<file path="src/rtl/mem_dump_if.sv">
// +----------------------------------------------------------------------------+
// | Module      : mem_dump_if                                                  |
// | Description : Control, data-memory read port and output stream bundle for  |
// |               mem_dump_reader.                                             |
// | Revision    : 1.0 - initial release                                        |
// +----------------------------------------------------------------------------+
`default_nettype none

interface mem_dump_if #(
   parameter int ADDR_W = 5,
   parameter int DATA_W = 32,
   parameter int CNT_W  = 6
);
   logic              start;
   logic [ADDR_W-1:0] base_addr;
   logic [CNT_W-1:0]  word_count;
   logic              busy;
   logic              done;
   logic              mem_rd_en;
   logic [ADDR_W-1:0] mem_rd_addr;
   logic [DATA_W-1:0] mem_rd_data;
   logic              out_valid;
   logic              out_ready;
   logic [DATA_W-1:0] out_data;
   logic [ADDR_W-1:0] out_addr;
   logic              out_last;
   logic [DATA_W-1:0] checksum;

   modport master (
      output start, base_addr, word_count, mem_rd_data, out_ready,
      input  busy, done, mem_rd_en, mem_rd_addr, out_valid, out_data,
             out_addr, out_last, checksum
   );

   modport slave (
      input  start, base_addr, word_count, mem_rd_data, out_ready,
      output busy, done, mem_rd_en, mem_rd_addr, out_valid, out_data,
             out_addr, out_last, checksum
   );
endinterface

`default_nettype wire

</file>
<file path="src/rtl/mem_dump_reader.sv">
// +----------------------------------------------------------------------------+
// | Module      : mem_dump_reader                                              |
// | Description : Walks a data-memory address range and streams each word out  |
// |               on valid/ready. Optional running sum: MEM_DUMP_CHECKSUM_EN.  |
// | Revision    : 1.0 - initial release                                        |
// +----------------------------------------------------------------------------+
`default_nettype none

module mem_dump_reader #(
   parameter int ADDR_W = 5,
   parameter int DATA_W = 32,
   parameter int CNT_W  = 6
) (
   input  wire logic  clk,
   input  wire logic  rst,
   mem_dump_if.slave  dump_if
);

   typedef enum logic [1:0] {
      S_IDLE  = 2'd0,
      S_ISSUE = 2'd1,
      S_DRAIN = 2'd2,
      S_FIN   = 2'd3
   } state_t;

   state_t            state_q;
   logic              busy_q;
   logic              done_q;
   logic [ADDR_W-1:0] rd_addr_q;
   logic [CNT_W-1:0]  cnt_q;
   logic [CNT_W-1:0]  issued_q;
   logic              infl_q;
   logic              infl_last_q;
   logic [ADDR_W-1:0] infl_addr_q;

   logic [DATA_W-1:0] fifo_data_q [2];
   logic [ADDR_W-1:0] fifo_addr_q [2];
   logic [1:0]        fifo_last_q;
   logic              wr_ptr_q;
   logic              rd_ptr_q;
   logic [1:0]        occ_q;
   logic [1:0]        occ_d;

   logic w_push;
   logic w_pop;
   logic w_issue;
   logic w_last_issue;
   logic w_head_last;

   assign w_push       = infl_q;
   assign w_pop        = (occ_q != 2'd0) && dump_if.out_ready;
   assign w_head_last  = fifo_last_q[rd_ptr_q];
   assign w_last_issue = (issued_q == (cnt_q - CNT_W'(1)));

   // The in-flight read is exactly the FIFO write of this cycle, so occ_d is
   // the post-edge occupancy; a new read may only go out if it will have room.
   always_comb begin
      occ_d = occ_q + {1'b0, w_push} - {1'b0, w_pop};
   end

   assign w_issue = (state_q == S_ISSUE) && (occ_d < 2'd2);

   always_ff @(posedge clk) begin
      if (rst) begin
         state_q     <= S_IDLE;
         busy_q      <= 1'b0;
         done_q      <= 1'b0;
         rd_addr_q   <= '0;
         cnt_q       <= '0;
         issued_q    <= '0;
         infl_q      <= 1'b0;
         infl_last_q <= 1'b0;
         infl_addr_q <= '0;
         for (int i = 0; i < 2; i++) begin
            fifo_data_q[i] <= '0;
            fifo_addr_q[i] <= '0;
         end
         fifo_last_q <= '0;
         wr_ptr_q    <= 1'b0;
         rd_ptr_q    <= 1'b0;
         occ_q       <= '0;
      end else begin
         if (w_push) begin
            fifo_data_q[wr_ptr_q] <= dump_if.mem_rd_data;
            fifo_addr_q[wr_ptr_q] <= infl_addr_q;
            fifo_last_q[wr_ptr_q] <= infl_last_q;
            wr_ptr_q              <= ~wr_ptr_q;
         end
         if (w_pop) begin
            rd_ptr_q <= ~rd_ptr_q;
         end
         occ_q  <= occ_d;
         infl_q <= w_issue;
         if (w_issue) begin
            infl_addr_q <= rd_addr_q;
            infl_last_q <= w_last_issue;
            rd_addr_q   <= rd_addr_q + ADDR_W'(1);
            issued_q    <= issued_q + CNT_W'(1);
         end

         done_q <= 1'b0;
         case (state_q)
            S_IDLE: begin
               if (dump_if.start) begin
                  rd_addr_q <= dump_if.base_addr;
                  cnt_q     <= dump_if.word_count;
                  issued_q  <= '0;
                  if (dump_if.word_count != '0) begin
                     state_q <= S_ISSUE;
                     busy_q  <= 1'b1;
                  end else begin
                     state_q <= S_FIN;
                     done_q  <= 1'b1;
                  end
               end
            end
            S_ISSUE: begin
               if (w_issue && w_last_issue) begin
                  state_q <= S_DRAIN;
               end
            end
            S_DRAIN: begin
               // The last-flagged word leaving the FIFO implies nothing is left behind it.
               if (w_pop && w_head_last) begin
                  state_q <= S_FIN;
                  busy_q  <= 1'b0;
                  done_q  <= 1'b1;
               end
            end
            default: begin
               state_q <= S_IDLE;
            end
         endcase
      end
   end

   assign dump_if.busy        = busy_q;
   assign dump_if.done        = done_q;
   assign dump_if.mem_rd_en   = w_issue;
   assign dump_if.mem_rd_addr = rd_addr_q;
   assign dump_if.out_valid   = (occ_q != 2'd0);
   assign dump_if.out_data    = fifo_data_q[rd_ptr_q];
   assign dump_if.out_addr    = fifo_addr_q[rd_ptr_q];
   assign dump_if.out_last    = w_head_last;

`ifdef MEM_DUMP_CHECKSUM_EN
   logic [DATA_W-1:0] csum_q;

   always_ff @(posedge clk) begin
      if (rst) begin
         csum_q <= '0;
      end else if ((state_q == S_IDLE) && dump_if.start) begin
         csum_q <= '0;
      end else if (w_pop) begin
         csum_q <= csum_q + fifo_data_q[rd_ptr_q];
      end
   end

   assign dump_if.checksum = csum_q;
`else
   assign dump_if.checksum = '0;
`endif

endmodule

`default_nettype wire

</file>
<file path="src/flat_wrapper.sv">
// flat-port wrapper written by rule: the top's interface ports become plain ports
module mem_dump_reader_flat 
#(
   parameter int ADDR_W = 5,
   parameter int DATA_W = 32,
   parameter int CNT_W  = 6
)
  (clk, rst, dump_if_start, dump_if_base_addr, dump_if_word_count, dump_if_mem_rd_data, dump_if_out_ready, dump_if_busy, dump_if_done, dump_if_mem_rd_en, dump_if_mem_rd_addr, dump_if_out_valid, dump_if_out_data, dump_if_out_addr, dump_if_out_last, dump_if_checksum);
  mem_dump_if #(.ADDR_W(ADDR_W), .DATA_W(DATA_W), .CNT_W(CNT_W)) dump_if_i ();
  input  wire logic clk;
  input  wire logic rst;
  input wire logic [$bits(dump_if_i.start)-1:0] dump_if_start;
  input wire logic [$bits(dump_if_i.base_addr)-1:0] dump_if_base_addr;
  input wire logic [$bits(dump_if_i.word_count)-1:0] dump_if_word_count;
  input wire logic [$bits(dump_if_i.mem_rd_data)-1:0] dump_if_mem_rd_data;
  input wire logic [$bits(dump_if_i.out_ready)-1:0] dump_if_out_ready;
  output wire logic [$bits(dump_if_i.busy)-1:0] dump_if_busy;
  output wire logic [$bits(dump_if_i.done)-1:0] dump_if_done;
  output wire logic [$bits(dump_if_i.mem_rd_en)-1:0] dump_if_mem_rd_en;
  output wire logic [$bits(dump_if_i.mem_rd_addr)-1:0] dump_if_mem_rd_addr;
  output wire logic [$bits(dump_if_i.out_valid)-1:0] dump_if_out_valid;
  output wire logic [$bits(dump_if_i.out_data)-1:0] dump_if_out_data;
  output wire logic [$bits(dump_if_i.out_addr)-1:0] dump_if_out_addr;
  output wire logic [$bits(dump_if_i.out_last)-1:0] dump_if_out_last;
  output wire logic [$bits(dump_if_i.checksum)-1:0] dump_if_checksum;
  assign dump_if_i.start = dump_if_start;
  assign dump_if_i.base_addr = dump_if_base_addr;
  assign dump_if_i.word_count = dump_if_word_count;
  assign dump_if_i.mem_rd_data = dump_if_mem_rd_data;
  assign dump_if_i.out_ready = dump_if_out_ready;
  assign dump_if_busy = dump_if_i.busy;
  assign dump_if_done = dump_if_i.done;
  assign dump_if_mem_rd_en = dump_if_i.mem_rd_en;
  assign dump_if_mem_rd_addr = dump_if_i.mem_rd_addr;
  assign dump_if_out_valid = dump_if_i.out_valid;
  assign dump_if_out_data = dump_if_i.out_data;
  assign dump_if_out_addr = dump_if_i.out_addr;
  assign dump_if_out_last = dump_if_i.out_last;
  assign dump_if_checksum = dump_if_i.checksum;
  mem_dump_reader #(.ADDR_W(ADDR_W), .DATA_W(DATA_W), .CNT_W(CNT_W)) u_core (.clk(clk), .rst(rst), .dump_if(dump_if_i));
endmodule
</file>
<file path="config.mk">
export PLATFORM = ihp-sg13g2
export DESIGN_NAME = mem_dump_reader_flat
export DESIGN_NICKNAME = d
export VERILOG_FILES = /design/src/rtl/mem_dump_if.sv /design/src/rtl/mem_dump_reader.sv /design/src/flat_wrapper.sv
export SDC_FILE = /design/constraint.sdc
export NUM_CORES = 1
export LEC_CHECK = 0
export BUFFER_PORTS_ARGS = -buffer_cell sg13g2_buf_2
export CAP_MARGIN = 10
export CORE_ASPECT_RATIO = 1.25
export CORE_UTILIZATION = 59
export DETAILED_ROUTE_END_ITERATION = 12
export PLACE_DENSITY_LB_ADDON = 0.2
export SYNTH_ARGS = -nofsm -noshare
export SYNTH_HDL_FRONTEND = slang
export SYNTH_SLANG_ARGS = --single-unit
</file>
<file path="constraint.sdc">
create_clock -name clk -period 3.1 [get_ports clk]
set_input_delay 0.31 -clock clk [delete_from_list [all_inputs] [get_ports clk]]
set_output_delay 0.31 -clock clk [all_outputs]
set_load 0.05 [all_outputs]
</file>
# [After elaboration in Yosys (flattened, before gate mapping)]
# Memories as Yosys holds them, arrays and structs flattened. A register that Yosys moved wholly into a read port is not among the register bits.
# Cells that the tools add are included.
# Widths: inputs -> output; s select.
[word_totals] regBits=34 ram_bits=74 output_inout_bits=79 mem_count=2
[classes] n_addsub=5 n_lt_le_gt_ge=4 eq_ne=7 n_mux=39 bitwise=2 n_reduce_logical=14
[memory_table] memory="u_core.fifo_data_q" words=2 width=32 read_ports=1 rd_clocked_by_memory_dff=1 wr=2 line_no="mem_dump_reader.sv:36" rtl="logic [DATA_W-1:0] fifo_data_q [2];"
[memory_table] memory="u_core.fifo_addr_q" words=2 width=5 read_ports=1 rd_clocked_by_memory_dff=1 wr=2 line_no="mem_dump_reader.sv:37" rtl="logic [ADDR_W-1:0] fifo_addr_q [2];"
[ops] cell="$mux 32" n=1
[ops] cell="$reduce_or 32->1" n=1
[ops] cell="$mux 1" n=22
[ops] cell="$mux 5" n=4
[ops] cell="$mux 6" n=3
[ops] cell="$mux 2" n=4
[ops] cell="$add 6x1->6 const B" n=1
[ops] cell="$eq 6x6->1" n=1
[ops] cell="$pmux 2 s3" n=1
[ops] cell="$reduce_bool 6->1" n=1
[ops] cell="$sub 6x1->6 const B" n=1
[ops] cell="$add 5x1->5 const B" n=1
[ops] cell="$logic_and 1x1->1" n=5
[ops] cell="$reduce_or 5->1" n=1
[ops] cell="$lt 1x2->1 const B" n=2
[ops] cell="$ne 2x1->1 const B" n=2
[ops] cell="$ne 2x2->1 const B" n=2
[ops] cell="$pmux 1 s2" n=2
[ops] cell="$reduce_and 4->1" n=1
[ops] cell="$reduce_bool 2->1" n=2
[ops] cell="$reduce_and 3->1" n=1
[ops] cell="$add 2x1->2" n=1
[ops] cell="$bwmux 2" n=1
[ops] cell="$eq 2x1->1 const B" n=1
[ops] cell="other kinds (8)" n=9

# [Logic depth before layout (Yosys ltp)]
# Gate-level depths: netlist of run 1.
[depth] depth_word=8 mapped_depth=9 depth_no_buf=6

# [Worst setup path before layout of run 1]
# No wires, ideal clock.
[synth_timing] path_kind="input-to-output" start="input port dump_if_out_ready" end="output port dump_if_mem_rd_en" arrival_time_ns=0.904 path_slack_ns=1.886 cell_stages=6 n_path_buf=2 path_cell_list="nor2b_2 mux2_2 o21ai_1 buf_8 inv_8 buf_16"
[synth_via] elab_chain_cells=4
[synth_rtl] element="start, declared" line_no="flat_wrapper.sv:16" rtl="input wire logic [$bits(dump_if_i.out_ready)-1:0] dump_if_out_ready;"
[synth_rtl] element="$logic_and 1x1->1" line_no="mem_dump_reader.sv:51" rtl="assign w_pop = (occ_q != 2'd0) && dump_if.out_ready;"
[synth_rtl] element="$sub 2x1->2" line_no="mem_dump_reader.sv:58" rtl="occ_d = occ_q + {1'b0, w_push} - {1'b0, w_pop};"
[synth_rtl] element="$lt 2x2->1" line_no="mem_dump_reader.sv:61" rtl="assign w_issue = (state_q == S_ISSUE) && (occ_d < 2'd2);"
[synth_rtl] element="$logic_and 1x1->1" line_no="mem_dump_reader.sv:61"
[synth_rtl] element="end, declared" line_no="flat_wrapper.sv:19" rtl="output wire logic [$bits(dump_if_i.mem_rd_en)-1:0] dump_if_mem_rd_en;"
# No other way between the ends.

# [Worst setup path in the final report of run 1]
[layout_timing] start="register u_core.occ_q[0]" end="output port dump_if_mem_rd_en"
[layout_via] elab_chain_cells=5
[layout_rtl] element="start, declared" line_no="mem_dump_reader.sv:41" rtl="logic [1:0] occ_q;"
[layout_rtl] element="start signal, assigned" line_no="mem_dump_reader.sv:81" rtl="occ_q <= '0;"
[layout_rtl] element="start signal, assigned" line_no="mem_dump_reader.sv:92" rtl="occ_q <= occ_d;"
[layout_rtl] element="parallel branches: the longest is 2 deep, another holds $add 2x1->2"
[layout_rtl] element="$sub 2x1->2 *" line_no="mem_dump_reader.sv:58"
[layout_rtl] element="$lt 2x2->1 *" line_no="mem_dump_reader.sv:61"
[layout_rtl] element="$logic_and 1x1->1 *" line_no="mem_dump_reader.sv:61"
# Mark *: on every way between the ends.

==> flow_summary.toml, run 1 <==
[worst_setup_path]
worstSetupPathType = "register to output port"
critPathMaxFanout = 6
crit_required_ns = 2.79
cp-start-kind = "register"
end_kind = "output port"
critPathArrivalTime_ns = 1.51
ff2ff_setup_slack_ns = 1.39

[placement]
gp_congestion = 0.527
pre_cts_ws_ns = 1.29
dpl_cell_area_um2 = 11000
port_buffers = 93
placed_cells = 741
dpl.hpwl_um = 13500

[global_routing]
metal4_usage = 0
grt_pass1_vias = 4175
grt_pass1_wl_um = 26900
grt_max_degree = 17
grt.overflow.total = 0
grt_util_all_layers = 0.0892
grtUsagemetal2 = 0.249
antenna_found_initial = 0
use_metal3 = 0.122
grt-busiest-layer = "Metal2"

[route]
viasPerCell = 5.21
ant_nets = 0
wl_um = 17200
drt-pass1-iter-count = 4
drc = 0
drtIter0Drc = 162
vias = 3963
wl_per_cell_um = 22.7

[cts]
cts-root-buf = "buf_8"
clkSinkCount = 109
ctsHoldBuffers = 0
cts.path.max_buffers = 2
insertion_delay_ns = 0.30
tritoncts = "built"
cts_resized = 0
cts_buffers = 17
htreeDepth = 4
cts_setup_buffers = 0
clkSlewWorstSetupHoldPaths_ns = 0.03

[timing]
finalHoldViolations = 0
skew_ns = 0.00639
slew_violations = 0
grt_setup_unrepaired = "no"
setup_ws_ns = 1.28
period_share = 0.588
finalSetupViolCount = 0
drv_fanout = 1
fin_setup_tns_ns = 0
fmax_mhz = 549
timing.slew.headroom = 0.794
period_minus_slack_ns = 1.82
worst_pin_slew_ns = 0.517

[yosys]
synth_top_area_share = 0.554
synth_flop_cell = "dfrbpq_1"
ys_ff_latch = 109
yosysSeqAreaShare = 0.554
synthesis.area_um2 = 9640
synth.area.top_cells = "dfrbpq_1 55%, a22oi_1 8.7%, mux2_1 7.5%"
syn_area_per_cell_um2 = 17.9
ys_warn_count = 1
synth_cell_type_count = 38
syn_inst = 539
synth_area_leader_cell = "dfrbpq_1"

[pwr]
power.leakage_nw = 330
peakVddDrop_mv = 8.65
p_total_w = 0.00353
p_per_area_nw_per_um2 = 299

[cells_and_area]
antenna_cells = 0
area_growth_pct = 22.5
final_layout_size_suffix_gt1_frac = 0.159
fin_cells = 761
design_area_um2 = 11800
nNetsFinal = 807

[floorplanning]
ios = 126
die_area_um2 = 26600
start_util = 0.606
row_count = 37
taps = 0
core_area_um2 = 15900
die_y_um = 178
fp.dieW_um = 149

[status]
status = "complete, but fails checks"
violations = "max-fanout violations"

[hold_path]
min_path_type = "input pin to register"

[job]
maxCapViolCount = 0
[layout make-up]
class,instances,area (um2)
Fill cell,684,4110
Clock buffer,17,749
Inverter,90,503
Sequential cell,109,5340
Multi-Input combinational cell,269,3040
Tie cell,141,1020
Clock inverter,3,16.3
Timing Repair Buffer,132,1130
[logic make-up after synthesis]
family / synth area share
DFF: 0.554
xor gates and xnor gates: 0.0181
and+or+nand+nor: 0.0872
other: 0.00151
buffers and inverters: 0.129
muxes: 0.0795
AOI/OAI and AO/OA: 0.131
[layout by cell type (no fill, tap or decap), drive strengths merged, types with 2 or more instances in the layout]
cell type	instances
a21o	3
buf	149
nand2b	2
a21oi	27
nand4	4
inv	93
tielo	32
o21ai	15
tiehi	109
mux2	42
nand3	6
a22oi	77
nor3	9
nor2	14
nand3b	2
xor2	3
and2	6
xnor2	9
nand2	32
nor4	2
or4	4
nor2b	8
dfrbpq	109
[flip-flops by register name (all words and copies together), names as in the netlist, 2 cells and up, named ones only]
name,flops
u_core.cnt_q,6
u_core.fifo_addr_q,10
u_core.infl_addr_q,5
u_core.issued_q,6
u_core.fifo_data_q,64
u_core.fifo_last_q,2
u_core.dump_if.mem_rd_addr,5
u_core.occ_q,2
u_core.state_q,2
[stage by stage]
stage | hold slack, ns | utilization
finish | 0.192 | 0.742
global route | 0.174 | 0.742
CTS | 0.173 | 0.742
detailed placement | 0.287 | 0.694
global placement | 0.286 | 0.694
floorplan | 0.285 | -
[power breakdown]
group          internal, W  switching (W)
Combinational     0.000129       0.000243
Sequential         0.00198      0.0000304
Clock             0.000775       0.000375
[Yosys cell counts, types with 2 or more instances]
cell type	number
a21o_1	3
a21oi_1	26
a22oi_1	77
and2_1	6
buf_1	44
buf_16	2
buf_2	13
buf_4	3
buf_8	7
dfrbpq_1	109
inv_1	89
mux2_1	40
mux2_2	2
nand2_1	32
nand2b_1	2
nand3_1	6
nand3b_1	2
nand4_1	4
nor2_1	13
nor2b_1	6
nor2b_2	2
nor3_1	9
o21ai_1	15
or4_1	2
or4_2	2
xnor2_1	9
xor2_1	3
[routing by layer]
layer / routed length (um) / part of all wire / vias to the layer above
Metal3: 6750 / 0.39 / 83
Metal5: 0 / 0 / -
Metal1: - / - / 2169
Metal2: 10100 / 0.59 / 1711
Metal4: 387 / 0.022 / 0
[critical path, cell delays in order (launching register included)]
cell and delay, ns:
dfrbpq_1 0.21, nor2b_2 0.15, mux2_2 0.20, o21ai_1 0.42, inv_8 0.09, buf_2 0.16
[path summary, 6_finish.rpt]
path / start / to / cells past startpoint
setup reg to reg: u_core.occ_q[0]$_SDFF_PP0_ / u_core.dump_if.mem_rd_addr[3]$_SDFF_PP0_ / 7
setup / recovery: u_core.occ_q[0]$_SDFF_PP0_ / dump_if_mem_rd_en / 5
hold reg to reg: u_core.dump_if.busy$_SDFFE_PP0P_ / u_core.dump_if.busy$_SDFFE_PP0P_ / 2
hold / removal: dump_if_word_count[2] / u_core.cnt_q[2]$_SDFFE_PP0P_ / 3
(Power assumes the default switching activity.)
==> inputs of run 2 (changes only) <==
Settings changed: ABC_AREA set to 1, CORE_UTILIZATION 59 to 49.
Clock period 3.1 ns to 1.6 ns, I/O delays scaled along.
==> flow_summary.toml, run 2 <==
[yosys]
synth.area.top_cells = "dfrbpq_1 56%, o21ai_1 12%, nand2_1 10%"
ys_ff_latch = 109
synth_area_leader_cell = "dfrbpq_1"
syn_area_per_cell_um2 = 14.9
ys_warn_count = 1
synthesis.area_um2 = 9610
yosysSeqAreaShare = 0.556
synth_top_area_share = 0.556
synth_flop_cell = "dfrbpq_1"
synth_most_common_cell = "nand2_1"
synth_cell_type_count = 29
synth.top_cells.by_count = "135 x nand2_1, 132 x o21ai_1, 109 x dfrbpq_1"
syn_inst = 647

[status]
status = "complete, but fails checks"
violations = "max-fanout violations"

[global_routing]
antenna_found_initial = 0
grt.overflow.total = 0
metal4_usage = 0.00150
use_metal3 = 0.122
grt-busiest-layer = "Metal2"
grt_pass1_vias = 4610
grt_max_degree = 17
grtUsagemetal2 = 0.202
grt_pass1_wl_um = 28300
grt_util_all_layers = 0.0790

[cts]
cts_buffers = 17
clkSinkCount = 109
htreeDepth = 4
clkSlewWorstSetupHoldPaths_ns = 0.03
cts-root-buf = "buf_8"
tritoncts = "built"
insertion_delay_ns = 0.30
cts.path.max_buffers = 2

[cells_and_area]
largest-register = "u_core.fifo_data_q"
final_cell_mix = "135 x nand2_1, 132 x o21ai_1, 109 x tiehi"
final_layout_size_suffix_gt1_frac = 0.151
nNetsFinal = 936
post-route-util = 0.630
fillCellCount = 1045
area_growth_pct = 26.8
largest_reg_flops = 64
final_common_cell = "nand2_1"
reg_top3 = "u_core.fifo_data_q x64, u_core.fifo_addr_q x10"
antenna_cells = 0

[worst_setup_path]
critPathMaxStageDelay_ns = 0.25
crit_required_ns = 1.78
cp_slowest_cell = "dfrbpq_1"
crit_chain = "inv_2 > nor3_1 > nor3_2 > nand2_1 > nand3_1 > buf_2 > nor3_2 > nand3_1 > nand2_1 > nor2b_1 > nor2b_1"
cp-start-kind = "register"
rr_worst_depth = 11
end_kind = "register"
worstSetupPathType = "register to register"
critPathArrivalTime_ns = 1.69
critPathMaxFanout = 6

[pwr]
p_per_area_nw_per_um2 = 605
p_total_w = 0.00737
peakVddDrop_mv = 10.1
power.leakage_nw = 503

[floorplanning]
core_area_um2 = 19300
taps = 0
row_count = 41
die_area_um2 = 30700
start_util = 0.497
ios = 126
fp.dieW_um = 160
die_y_um = 192

[job]
maxCapViolCount = 0

[timing]
drv_fanout = 1
period_share = 0.941
period_minus_slack_ns = 1.51
slew_violations = 0
skew_ns = 0.0104
timing.slew.headroom = 0.834
finalHoldViolations = 0
worst_pin_slew_ns = 0.417
finalSetupViolCount = 0
setup_ws_ns = 0.0944
fmax_mhz = 664

[route]
drc = 0
wl_metal4_um = 258
drtIter0Drc = 217
drt-pass1-iter-count = 4
wl_um = 17800
wl_per_cell_um = 20.0
viasPerCell = 4.97
vias = 4427
ant_nets = 0
wl_metal3_um = 7630
drt-metal2-wl_um = 9900

[placement]
pre_cts_ws_ns = 0.0790
port_buffers = 93
dpl.hpwl_um = 14300
gp_congestion = 0.533

[hold_path]
min_path_type = "input pin to register"
hold_depth = 3
## run 2: cell count changes after synthesis, sizes merged, moves of 15 or more
| cell | change |
|---|---|
| a22oi | -76 |
| inv | +15 |
| mux2 | -42 |
| nand2 | +105 |
| nor2 | +16 |
| o21ai | +117 |
## run 2: kinds of logic (layout without fill, tap and decap cells)
kind of cell           after synthesis  count (layout)  share of synthesized area
buffers and inverters              168             272                      0.111
AO/OA/AOI/OAI                      157             157                      0.149
other                                2             141                    0.00151
flip-flops                         109             109                      0.556
XOR/XNOR                            14              14                     0.0211
AND/OR/NAND/NOR                    197             197                      0.162
## run 2: timing repair
item,4_1_cts,5_1_grt
gates resized for setup,1,6
setup endpoints to repair,1,7
pin swaps,1,3
hold buffers,0,0
gates cloned,0,0
setup buffers,1,9
## run 2: cell type report
| type | count | area [um2] | area share |
|---|---|---|---|
| Timing Repair Buffer | 147 | 1290 | 0.106 |
| Inverter | 105 | 575 | 0.0472 |
| Tie cell | 141 | 1020 | 0.0840 |
| Sequential cell | 109 | 5340 | 0.438 |
| Multi-Input combinational cell | 368 | 3190 | 0.261 |
| Clock buffer | 17 | 749 | 0.0615 |
| Clock inverter | 3 | 16.3 | 0.00134 |
## run 2: through the flow
step	hold slack [ns]	instances	instance area [um2]	TNS, ns
6_report	0.0338	890	12200	0
4_1_cts	0.0124	881	12100	0
2_1_floorplan	0.259	786	10600	0
3_5_place_dp	0.285	860	11300	0
5_1_grt	0.00647	890	12200	-0.0128
3_3_place_gp	0.277	860	11300	0
## run 2: worst max-delay path, delay by kind of cell (launching register included)
family	cells	cell delay (ns)
buf+inv	2	0.22
flops	1	0.25
simple gates	9	0.92
## run 2: metal layers
layer,share of wire,vias to the layer above
Metal3,0.43,55
Metal1,-,2420
Metal5,0,-
Metal2,0.56,1952
Metal4,0.015,0
## run 2: report_power, final
part           switching [W]  total, W  internal (W)
clock network       0.000752   0.00225       0.00150
logic               0.000754   0.00108      0.000330
registers          0.0000833   0.00403       0.00395
total                0.00159   0.00737       0.00578
## run 2: worst paths after layout
path | slack (ns) | endpoint | startpoint
worst max-delay path | 0.09 | u_core.dump_if.mem_rd_addr[4]$_SDFF_PP0_ | u_core.infl_q$_SDFF_PP0_
worst min-delay path | 0.03 | u_core.fifo_data_q[1][2]$_SDFFCE_PN0P_ | dump_if_mem_rd_data[2]
worst max register to register | 0.09 | u_core.dump_if.mem_rd_addr[4]$_SDFF_PP0_ | u_core.infl_q$_SDFF_PP0_
worst min register to register | 0.30 | u_core.dump_if.busy$_SDFFE_PP0P_ | u_core.dump_if.busy$_SDFFE_PP0P_
